$ cat src/rtl/cmp_result_monitor.sv
// Qualifies comparator less/equal/greater flags into a debounced, hysteretic result,
// with saturating per-result tallies and a sticky non-one-hot error.
module cmp_result_monitor #(
    parameter int unsigned STABLE_CNT = 4,
    parameter int unsigned CNT_W      = 8
) (
    input  logic             clk,
    input  logic             rst,
    input  logic             in_valid,
    input  logic             lt_in,
    input  logic             eq_in,
    input  logic             gt_in,
    input  logic             clr,
    output logic             stable_vld,
    output logic [1:0]       stable_code,
    output logic             change_pls,
    output logic [CNT_W-1:0] lt_cnt,
    output logic [CNT_W-1:0] eq_cnt,
    output logic [CNT_W-1:0] gt_cnt,
    output logic             err_flag,
    output logic [CNT_W-1:0] err_cnt
);

    typedef enum logic [1:0] {
        IDLE   = 2'd0,
        CAND   = 2'd1,
        LOCKED = 2'd2
    } state_t;

    localparam logic [3:0] STABLE_RUN = 4'(STABLE_CNT);
    localparam logic [1:0] CODE_LT    = 2'b01;
    localparam logic [1:0] CODE_EQ    = 2'b10;
    localparam logic [1:0] CODE_GT    = 2'b11;

    state_t     state, state_nxt;
    logic [1:0] cand, cand_nxt;
    logic [3:0] run, run_nxt, run_inc;
    logic [1:0] ones;
    logic [1:0] code;
    logic       good, bad;
    logic       lock_evt;

    assign ones    = {1'b0, lt_in} + {1'b0, eq_in} + {1'b0, gt_in};
    assign good    = in_valid && (ones == 2'd1);
    assign bad     = in_valid && (ones != 2'd1);
    assign code    = lt_in ? CODE_LT : (eq_in ? CODE_EQ : CODE_GT);
    assign run_inc = run + 4'd1;

    function automatic logic [CNT_W-1:0] sat_inc(input logic [CNT_W-1:0] v);
        return (v == '1) ? v : v + CNT_W'(1);
    endfunction

    always_ff @(posedge clk) begin
        if (rst) begin
            state <= IDLE;
            cand  <= '0;
            run   <= '0;
        end else begin
            state <= state_nxt;
            cand  <= cand_nxt;
            run   <= run_nxt;
        end
    end

    always_comb begin
        state_nxt = state;
        cand_nxt  = cand;
        run_nxt   = run;
        lock_evt  = 1'b0;
        if (good) begin
            unique case (state)
                IDLE: begin
                    state_nxt = CAND;
                    cand_nxt  = code;
                    run_nxt   = 4'd1;
                end
                CAND: begin
                    if (code == cand) begin
                        run_nxt = run_inc;
                        if (run_inc == STABLE_RUN) begin
                            state_nxt = LOCKED;
                            lock_evt  = 1'b1;
                        end
                    end else begin
                        cand_nxt = code;
                        run_nxt  = 4'd1;
                    end
                end
                LOCKED: begin
                    // Held result stays on the outputs until the new run itself locks.
                    if (code != stable_code) begin
                        state_nxt = CAND;
                        cand_nxt  = code;
                        run_nxt   = 4'd1;
                    end
                end
                default: state_nxt = IDLE;
            endcase
        end else if (bad && state == CAND) begin
            state_nxt = IDLE;
            cand_nxt  = '0;
            run_nxt   = '0;
        end
    end

    always_ff @(posedge clk) begin
        if (rst) begin
            stable_vld  <= 1'b0;
            stable_code <= '0;
            change_pls  <= 1'b0;
        end else begin
            change_pls <= lock_evt && (cand != stable_code);
            if (lock_evt) begin
                stable_code <= cand;
                stable_vld  <= 1'b1;
            end
        end
    end

    // clr suppresses counting of a same-cycle sample; the FSM above still sees it.
    always_ff @(posedge clk) begin
        if (rst || clr) begin
            lt_cnt   <= '0;
            eq_cnt   <= '0;
            gt_cnt   <= '0;
            err_cnt  <= '0;
            err_flag <= 1'b0;
        end else begin
            if (good && code == CODE_LT) lt_cnt <= sat_inc(lt_cnt);
            if (good && code == CODE_EQ) eq_cnt <= sat_inc(eq_cnt);
            if (good && code == CODE_GT) gt_cnt <= sat_inc(gt_cnt);
            if (bad) begin
                err_cnt  <= sat_inc(err_cnt);
                err_flag <= 1'b1;
            end
        end
    end

endmodule

$ cat config.mk
export PLATFORM = asap7
export DESIGN_NAME = cmp_result_monitor
export DESIGN_NICKNAME = d
export VERILOG_FILES = /design/src/rtl/cmp_result_monitor.sv
export SDC_FILE = /design/constraint.sdc
export NUM_CORES = 1
export LEC_CHECK = 0
export BUFFER_PORTS_ARGS = -buffer_cell BUFx2_ASAP7_75t_R
export CORE_MARGIN = 3
export CORE_UTILIZATION = 40
export CORNER = TC
export DETAILED_ROUTE_END_ITERATION = 16
export PLACE_DENSITY = 0.61
export SKIP_LAST_GASP = 1
export SLEW_MARGIN = 20
export SYNTH_ARGS = -nofsm -noshare
export SYNTH_HDL_FRONTEND = slang
export SYNTH_SLANG_ARGS = --single-unit
$ cat constraint.sdc
# times in ps, capacitances in fF
create_clock -name clk -period 630 [get_ports clk]
set_clock_uncertainty 5 [all_clocks]
set_input_delay 126 -clock clk [delete_from_list [all_inputs] [get_ports clk]]
set_output_delay 126 -clock clk [all_outputs]
set_load 5 [all_outputs]
### Word level (Yosys, flattened, before mapping)

Cells that the tools add are included.

* bits in registers: 45
* latch bits: 0
* RAM bits: 0
* bits in read-only memories: 0
* bits of input ports: 7
* output and inout port bits: 37
* logic and storage cells: 80
* memories: 0

* add/subtract/negate cells: 7
* multiply operators: 0
* divide/modulo/power cells: 0
* magnitude comparators: 0
* eq/ne operators: 20
* shift-type cells: 0
* multiplexer cells: 21
* bitwise operators: 4
* reduce and logical (&&, ||, !) cells: 17

Operators by type and width (count)
* $add 8x1->8 const B: 4
* $eq 8x8->1 const B: 4
* $mux 2: 9
* $mux 4: 4
* $ne 3x3->1 const B: 4
* $pmux 2 s3: 2
* $pmux 4 s3: 1
* $reduce_and 2->1: 4
* $reduce_and 4->1: 2
* $logic_and 1x1->1: 7
* $eq 2x1->1 const B: 3
* $eq 2x2->1 const B: 3
* $mux 1: 5
* $add 4x1->4 const B: 1
* $eq 4x3->1 const B: 1
* $ne 2x2->1: 2
* $ne 4x1->1 const B: 1
* $not 1->1: 4
* $reduce_and 3->1: 1
* $add 1x1->2: 1
* $add 2x1->2: 1
* $eq 2x2->1: 1
* $logic_not 2->1: 1
* $ne 2x1->1 const B: 1
* 2 further kinds: 2

### Logic depth before layout (Yosys ltp)

Gate-level depths: netlist (run 1).

* depth after elaboration: 7
* depth in mapped cells: 6

### Worst setup path after synthesis (run 1)

OpenSTA, ideal clock, no wires.

* kind: input to register
* from: in eq_in
* to: reg err_cnt[6]
* library setup time: 20.2 ps
* arrival time: 314.8 ps
* required time: 604.8 ps
* setup slack: 290.0 ps
* cell stages on the path: 6
* buffers on the path: 1
* cells stage by stage: BUFx3 XOR2x2 OA21x2 OR5x1 OAI21x1 OA211x2

* longest elaborated chain between the ends: 5

Ends and longest elaborated chain
* start, declared: RTL line 11 `input logic eq_in,`
* $add 1x1->2: RTL line 43 `assign ones = {1'b0, lt_in} + {1'b0, eq_in} + {1'b0, gt_in};`
* $add 2x1->2: RTL line 43
* $ne 2x1->1: RTL line 45 `assign bad = in_valid && (ones != 2'd1);`
* $logic_and 1x1->1: RTL line 45
* $reduce_and 2->1 (no line)
* end signal, assigned: RTL line 133 `err_cnt <= sat_inc(err_cnt);`
* end, declared: RTL line 21 `output logic [CNT_W-1:0] err_cnt`

Every way passes these cells.
A chain may end at the register's enable or synchronous reset.

### Worst setup path after layout (run 1)

* from: reg err_cnt[0]
* to: out err_cnt[0]

No word-level cell between the ends.

==> results of run 1 <==
-- where the power goes --
group	leakage [nW]	internal (mW)	switching (mW)
sequential	9.86	0.0846	0.000796
clock	0.912	0.0187	0.0287
combinational	26.1	0.00508	0.00871
-- layout make-up --
cell class | instances | area (µm²)
multi-input cells | 173 | 18.7
inverters | 54 | 2.36
clock buffers | 7 | 0.685
fillers | 442 | 42.7
clock inverters | 1 | 0.102
flip-flops and latches | 45 | 13.1
well taps | 66 | 1.92
repair buffers | 43 | 3.13
-- metal layers --
metal  GRT usage  share of wire
M6             0              0
M4        0.0203          0.098
M7             0              0
M3        0.0659           0.43
M5        0.0127          0.056
M2        0.0823           0.42
-- cell usage after synthesis (2+ instances only) --
cell type | count | share of area
AO221x1 | 2 | 0.0084
NOR3x1 | 3 | 0.014
AOI211x1 | 2 | 0.010
OR4x1 | 7 | 0.021
AOI21x1 | 7 | 0.023
AND3x1 | 18 | 0.045
AO32x1 | 3 | 0.010
BUFx3 | 3 | 0.0075
INVx1 | 54 | 0.068
OR2x2 | 11 | 0.028
OA21x2 | 10 | 0.029
OA211x2 | 9 | 0.030
BUFx2 | 5 | 0.010
AO22x1 | 2 | 0.0075
OR3x1 | 11 | 0.028
OR5x1 | 7 | 0.023
OAI21x1 | 8 | 0.027
XOR2x2 | 3 | 0.014
AND4x1 | 8 | 0.023
DFFHQNx1 | 45 | 0.38
NAND2x1 | 8 | 0.020
AND2x2 | 16 | 0.040
NOR2x1 | 15 | 0.038
XNOR2x2 | 11 | 0.051
AO21x1 | 5 | 0.013
-- how the worst max path moves through the flow --
stage / cells after the start / to / slack (ps)
6_report: 2 / err_cnt[0] / 311
5_1_grt: 2 / err_cnt[0] / 299
4_1_cts: 2 / err_cnt[0] / 307
3_5_place_dp: 6 / run[1] / 264
3_3_place_gp: 6 / run[1] / 268
2_1_floorplan: 6 / err_cnt[6] / 290
-- through the flow --
stage	worst slack, ps	hold slack, ps	instance area [µm²]	instances	total power, mW
finish	311	48.3	40.0	389	0.147
global route	299	52.0	40.0	389	0.151
CTS	307	49.5	40.0	389	0.148
detailed placement	264	50.2	39.2	381	0.103
global placement	268	49.4	39.2	381	0.103
floorplan	290	47.4	34.8	280	0.101
-- critical path, cell delays in order (launching register included) --
cell,delay [ps]
DFFHQNx1,76
INVx1,22
BUFx2,32
-- flip-flops by register name (all words and copies together), names as in the netlist --
| register | cells |
|---|---|
| err_flag | 1 |
| change_pls | 1 |
| cand | 2 |
| err_cnt | 8 |
| stable_vld | 1 |
| run | 4 |
| gt_cnt | 8 |
| stable_code | 2 |
| lt_cnt | 8 |
| eq_cnt | 8 |
| state | 2 |
-- logic make-up (layout without fill, tap and decap cells) --
kind of cell,after synthesis,after routing,share of synthesized area
xor gates and xnor gates,15,15,0.0696
AOI/OAI and AO/OA,52,52,0.179
DFF,45,45,0.377
buffers and inverters,62,105,0.0859
and+or+nand+nor,106,106,0.288
==> impl_metrics.py, run 1 <==
metrics = {
    "job": {
        "maxCapViolCount": 0,
    },
    "die": {
        "rows": 33,
        "die-area_um2": 235,
        "fp.dieH_um": 15.3,
        "floorplan.initialDensity": 0.420,
        "core_um2": 82.8,
        "io_pins": 44,
        "dieWidth_um": 15.3,
    },
    "setup_path": {
        "required_ps": 499,
        "rrSetupSlack_ps": 349,
        "critPathArrivalTime_ps": 188,
        "worstSetupEndpointType": "primary output",
        "r2r_end": "lt_cnt[2]",
        "critPathLaunch": "err_cnt[0]",
        "r2r_start": "lt_cnt[1]",
        "rr_worst_depth": 5,
        "start_kind": "register",
        "path_max_fanout": 5,
        "worst-setup-path-type": "register to primary output",
    },
    "detailed_routing": {
        "drt_iter0_drc": 30,
        "ant_nets": 0,
        "wl_per_cell_um": 1.84,
        "num_vias": 2447,
        "drt_wl_total_um": 716,
        "first_pass_iters": 4,
        "wl_m2_um": 298,
        "wl_m4_um": 70,
        "drc_errors": 0,
        "wl_m3_um": 307,
        "routed_via_density": 6.29,
    },
    "placement": {
        "gp_congestion": 0.518,
        "io_buffers": 43,
        "dp_hpwl_um": 577,
    },
    "clock_tree": {
        "clkTransAtPathRegs_ps": 44,
        "root_buffer": "BUFx2",
        "cts_resized": 0,
        "cts_tree": "done",
        "htreeDepth": 2,
        "hold_buffers": 0,
        "clock-sinks": 45,
        "clock_path_buffers": 2,
        "clk_latency_ps": 58,
        "cts_buffers": 5,
        "postCtsSetupRepairBufs": 0,
    },
    "global_route": {
        "grt_overflow": 0,
        "grt_max_degree": 22,
        "grt_pass1_wl_um": 1130,
        "grt_pass1_vias": 2280,
        "track_usage": 0.0370,
    },
    "logic_synthesis": {
        "async_flop_share": 0,
        "syn-cell-area_um2": 34.8,
        "syn_inst": 280,
        "synth_seq_area_share": 0.377,
        "synth.avg_cell_area_um2": 0.124,
        "synth_seq_cells": 45,
        "syn-num-nets": 287,
        "yosysUniqueCellTypes": 32,
        "synth_warnings": 1,
        "synthFlopType": "DFFHQNx1",
    },
    "cells_and_area": {
        "final_common_cell": "INVx1",
        "final_core_utilization": 0.483,
        "fin_nets": 329,
        "antenna_cells": 0,
        "drive_gt1_frac": 0.350,
        "final_cell_mix": "INVx1 (54), BUFx2 (48), DFFHQNx1 (45)",
        "area_growth_pct": 15.0,
    },
    "sta": {
        "finalMaxSlewViolations": 0,
        "period_needed_ps": 319,
        "fmaxAchievable_ghz": 3.13,
        "period_share": 0.507,
        "rsz0062_at_grt": "false",
        "final_hold_viol_count": 0,
        "setup_viol_count_final": 0,
        "tns_ps": 0,
        "worst_slew_pin_slew_ps": 141,
        "max-slew-margin-rel": 0.559,
    },
    "power_and_ir_drop": {
        "ir_worst_vdd_v": 0.00110,
        "power_leakage_nw": 36.9,
        "power_density_nw_per_um2": 3670,
    },
    "outcome": {
        "status": "finished clean",
    },
    "worst_hold_path": {
        "min_from": "err_flag",
        "hold_path_class": "register to register",
        "worstHoldEndpoint": "err_flag",
        "hold_path_depth": 1,
    },
}
No activity file was read; power rests on OpenSTA's default activity.
==> inputs of run 2 (changes only) <==
ABC_AREA = 1   (was unset)
PLACE_DENSITY = 0.63   (was 0.61)
clock period = 260 ps   (was 630 ps; I/O delays follow)
==> impl_metrics.py, run 2 <==
metrics = {
    "cells_and_area": {
        "fin_nets": 435,
        "drive_gt1_frac": 0.390,
        "final_cell_mix": "INVx1 (54), BUFx3 (49), BUFx2 (48)",
        "final_core_utilization": 0.532,
        "area_growth_pct": 25.6,
        "antenna_cells": 0,
        "fillers": 554,
        "final_common_cell": "INVx1",
    },
    "power_and_ir_drop": {
        "power_density_nw_per_um2": 7240,
        "p_sw_uw": 96.7,
        "power_uw": 359,
        "p_seq_frac": 0.571,
        "comb_power_share": 0.140,
        "clkPwrFrac": 0.289,
        "power_leakage_nw": 49.1,
        "ir_worst_vdd_v": 0.00317,
        "internal-power_uw": 263,
        "swShare": 0.269,
    },
    "clock_tree": {
        "htreeDepth": 2,
        "cts_buffers": 5,
        "cts_tree": "done",
        "cts_resized": 0,
        "clock-sinks": 45,
        "clkTransAtPathRegs_ps": 41,
        "root_buffer": "BUFx2",
        "clock_path_buffers": 2,
        "hold_buffers": 0,
        "postCtsSetupRepairBufs": 0,
        "clk_latency_ps": 57,
    },
    "placement": {
        "dp_slack_ps": -24.0,
        "io_buffers": 43,
        "gp_congestion": 0.540,
        "dp_hpwl_um": 653,
    },
    "logic_synthesis": {
        "netlist.area_leader.share": 0.332,
        "synth.avg_cell_area_um2": 0.119,
        "synth_seq_area_share": 0.332,
        "synth_area_leaders": "DFFHQNx1 (33%), NOR2x1 (10%), AOI21x1 (9.1%)",
        "syn-num-nets": 339,
        "synth_seq_cells": 45,
        "yosys.area.top_type": "DFFHQNx1",
        "async_flop_share": 0,
        "yosysUniqueCellTypes": 29,
        "synth_common_cells": "INVx1 (57), DFFHQNx1 (45), NOR2x1 (45), AOI21x1 (31), NAND2x1 (31)",
        "syn-cell-area_um2": 39.5,
        "synthFlopType": "DFFHQNx1",
        "yosysMostFrequentCell": "INVx1",
        "syn_inst": 332,
        "synth_warnings": 1,
    },
    "worst_hold_path": {
        "min_from": "rst",
        "hold_path_class": "primary input to register",
    },
    "die": {
        "core_um2": 93.4,
        "dieWidth_um": 15.9,
        "rows": 35,
        "fp.dieH_um": 15.9,
        "floorplan.initialDensity": 0.423,
        "io_pins": 44,
        "die-area_um2": 254,
    },
    "global_route": {
        "track_usage": 0.0379,
        "grt_overflow": 0,
        "grt_max_degree": 20,
        "grt_pass1_wl_um": 1250,
        "grt_pass1_vias": 2709,
    },
    "detailed_routing": {
        "num_vias": 2779,
        "wl_per_cell_um": 1.54,
        "drt_wl_total_um": 769,
        "drc_errors": 0,
        "drt_iter0_drc": 55,
        "first_pass_iters": 3,
        "ant_nets": 0,
        "routed_via_density": 5.58,
    },
    "setup_path": {
        "critPathLaunch": "lt_cnt[1]",
        "critPathArrivalTime_ps": 286,
        "path_max_fanout": 8,
        "start_kind": "register",
        "required_ps": 299,
        "worst-setup-path-type": "register to register",
        "r2r_start": "lt_cnt[1]",
        "worstSetupEndpointType": "register",
    },
    "sta": {
        "setup_viol_count_final": 0,
        "worst_slack_ps": 12.5,
        "max-slew-margin-rel": 0.756,
        "worst_slew_pin_slew_ps": 78.0,
        "finalMaxSlewViolations": 0,
        "final_hold_viol_count": 0,
        "period_needed_ps": 247,
        "period_share": 0.952,
        "fmaxAchievable_ghz": 4.04,
        "rsz0062_at_grt": "false",
    },
    "outcome": {
        "status": "finished clean",
    },
    "job": {
        "maxCapViolCount": 0,
    },
}
==> run 2: changes by cell type in the layout (fill, tap and decap cells not counted), moves of 9 or more <==
cell,delta
AND3x1,-10
AO21x1,+10
AOI21x1,+24
BUFx3,+49
NAND2x1,+21
NOR2x1,+30
OAI21x1,+13
OR2x2,-9
XNOR2x2,-9
==> run 2: cell type report <==
| cell class | count | area, µm² | share of cell area |
|---|---|---|---|
| clock buffers | 6 | 0.569 | 0.0115 |
| multi-input cells | 218 | 23.0 | 0.463 |
| well taps | 70 | 2.04 | 0.0411 |
| inverters | 63 | 3.00 | 0.0605 |
| clock inverters | 1 | 0.0729 | 0.00147 |
| repair buffers | 95 | 7.86 | 0.158 |
| flip-flops and latches | 45 | 13.1 | 0.264 |
==> run 2: power groups by stage <==
stage	clock network (mW)	logic, mW	registers (mW)
3_3_place_gp	0	0.0505	0.215
4_1_cts	0.106	0.0510	0.205
3_5_place_dp	0	0.0510	0.215
6_report	0.104	0.0504	0.205
5_1_grt	0.112	0.0531	0.205
2_1_floorplan	0	0.0343	0.215
==> run 2: per-layer routing <==
metal / vias to the layer above / track usage / routed length, µm
M4: 25 / 0.0194 / 71
M2: 1442 / 0.0794 / 311
M6: 0 / 0 / 0
M3: 84 / 0.0766 / 367
M7: - / 0 / 0
M5: 0 / 0.00826 / 18
M1: 1228 / - / -
==> run 2: critical path, cell delays in order, from the launching register on <==
cell and delay [ps]:
DFFHQNx1 63, NOR2x1 20, NAND2x1 21, NOR2x1 19
AND2x2 29, NAND2x2 16, NAND2x2 20, OR2x2 29
AOI21x1 11
==> run 2: final timing paths <==
check,to,slack (ps),depth (start not counted)
worst max-delay path,lt_cnt[1],13,8
worst max register to register,lt_cnt[1],13,8
worst min register to register,err_flag,47,1
worst min-delay path,state[1],27,3
==> run 2: logic make-up after synthesis <==
kind of cell,share of synthesized area
flip-flops,0.332
AO/OA/AOI/OAI,0.244
XOR/XNOR,0.0325
buffers and inverters,0.0911
AND/OR/NAND/NOR,0.301
==> run 2: per-stage QoR <==
| stage | hold slack, ps | cells | TNS, ps | instance area [µm²] |
|---|---|---|---|---|
| after floorplan | 47.1 | 332 | -23.3 | 39.8 |
| after global placement | 48.2 | 490 | -502 | 48.9 |
| after detailed placement | 48.9 | 490 | -609 | 48.9 |
| after CTS | 25.3 | 497 | 0 | 49.6 |
| after global routing | 25.1 | 498 | 0 | 49.6 |
| final | 26.8 | 498 | 0 | 49.6 |
==> inputs of run 3 (changes only) <==
ABC_AREA = unset   (was 1)
PLACE_DENSITY = 0.64   (was 0.63)
==> impl_metrics.py, run 3 (synthesized netlist as in run 1, its figures left out) <==
metrics = {
    "detailed_routing": {
        "drc_errors": 0,
        "routed_via_density": 6.23,
        "wl_per_cell_um": 1.74,
        "first_pass_iters": 4,
        "ant_nets": 0,
        "drt_wl_total_um": 752,
        "num_vias": 2697,
        "drt_iter0_drc": 93,
    },
    "cells_and_area": {
        "drive_gt1_frac": 0.431,
        "area_growth_pct": 27.5,
        "final_cell_mix": "INVx1 (54), BUFx2 (48), DFFHQNx1 (45)",
        "fin_nets": 373,
        "antenna_cells": 0,
        "fin_area_um2": 44.4,
        "final_common_cell": "INVx1",
    },
    "clock_tree": {
        "htreeDepth": 2,
        "clock-sinks": 45,
        "clkTransAtPathRegs_ps": 43,
        "hold_buffers": 0,
        "clk_latency_ps": 57,
        "postCtsSetupRepairBufs": 0,
        "cts_buffers": 5,
        "clock_path_buffers": 2,
        "root_buffer": "BUFx2",
        "cts_resized": 0,
        "cts_tree": "done",
    },
    "setup_path": {
        "crit_chain": "OR5x1 -> OR5x1 -> OR3x1 -> OR2x2 -> OA211x2",
        "cp.depth": 5,
        "rrSetupSlack_ps": 4,
        "crit_path_frequent_cell": "OR5x1",
        "critPathArrivalTime_ps": 309,
        "critPathLaunch": "gt_cnt[4]",
        "required_ps": 313,
        "cp-endpoint": "gt_cnt[6]",
        "path_delay_family": "simple AND/OR/NAND/NOR gates",
        "worst-setup-path-type": "register to register",
        "rr_worst_depth": 5,
        "r2r_start": "gt_cnt[4]",
        "critPathMaxStageDelay_ps": 61,
        "worstSetupEndpointType": "register",
        "worst-path-buf-inv": 0,
        "crit_slowest_cell": "DFFHQNx1",
        "path_max_fanout": 3,
        "r2r_end": "gt_cnt[6]",
        "start_kind": "register",
    },
    "sta": {
        "period_needed_ps": 256,
        "rsz0062_at_grt": "true",
        "period_share": 0.986,
        "worst_slew_pin_slew_ps": 77.2,
        "fmaxAchievable_ghz": 3.90,
        "setup_viol_count_final": 0,
        "final_hold_viol_count": 0,
        "finalMaxSlewViolations": 0,
        "max-slew-margin-rel": 0.759,
    },
    "global_route": {
        "grt_pass1_wl_um": 1200,
        "grt_max_degree": 22,
        "track_usage": 0.0393,
        "grt_pass1_vias": 2538,
        "grt_overflow": 0,
    },
    "power_and_ir_drop": {
        "ir_worst_vdd_v": 0.00288,
        "power_uw": 405,
        "power_density_nw_per_um2": 9140,
        "power_leakage_nw": 45.9,
    },
    "placement": {
        "io_buffers": 43,
        "dp_hpwl_um": 612,
        "dpl_cell_area_um2": 43.0,
        "gp_congestion": 0.551,
    },
    "die": {
        "rows": 33,
        "io_pins": 44,
        "core_um2": 82.8,
        "floorplan.initialDensity": 0.420,
        "dieWidth_um": 15.3,
        "fp.dieH_um": 15.3,
        "die-area_um2": 235,
    },
    "worst_hold_path": {
        "hold_path_class": "primary input to register",
    },
    "outcome": {
        "status": "finished clean",
    },
    "job": {
        "maxCapViolCount": 0,
    },
}
==> run 3: changes by cell type in the layout (fill, tap and decap cells not counted), moves of 9 or more <==
cell / before / now
AND3x1: 8 / 17
AO21x1: 15 / 5
AOI21x1: 31 / 7
NAND2x1: 29 / 8
NOR2x1: 45 / 15
OAI21x1: 21 / 8
OR2x2: 2 / 11
XNOR2x2: 2 / 11
==> run 3: layer usage <==
metal,routed length [µm],track usage,vias up
M3,345,0.0751,120
M6,0,0,0
M7,0,0,-
M1,-,-,1116
M5,22,0.00896,0
M2,300,0.0823,1435
M4,84,0.0251,26
==> run 3: where the power goes <==
part	switching, mW	internal (mW)	total [mW]
clock	0.0689	0.0898	0.159
combinational	0.0229	0.0169	0.0399
sequential	0.00160	0.205	0.207
==> run 3: layout make-up <==
type | count | area (µm²)
Tap cell | 66 | 1.92
Fill cell | 463 | 38.4
Timing Repair Buffer | 87 | 7.04
Clock buffer | 8 | 1.21
Multi-Input combinational cell | 173 | 18.7
Sequential cell | 45 | 13.1
Inverter | 54 | 2.36
==> run 3: how the worst min path moves through the flow <==
stage | startpoint | to | slack (ps) | depth (start not counted)
floorplan | err_flag | err_flag | 47 | 1
global placement | err_flag | err_flag | 49 | 1
detailed placement | err_flag | err_flag | 49 | 1
CTS | rst | run[0] | 9 | 2
global route | rst | run[0] | 8 | 2
finish | rst | run[0] | 9 | 2
==> run 3: through the flow <==
step | setup WS [ps] | hold WS, ps | std cells | utilization | setup TNS, ps
after floorplan | -4.31 | 47.4 | 280 | - | -4.31
after global placement | -14.6 | 48.8 | 423 | 0.519 | -89.3
after detailed placement | -16.9 | 49.3 | 423 | 0.519 | -105
after CTS | 3.24 | 9.15 | 431 | 0.534 | 0
after global routing | -4.07 | 7.95 | 433 | 0.536 | -7.19
final | 3.66 | 9.43 | 433 | 0.536 | 0
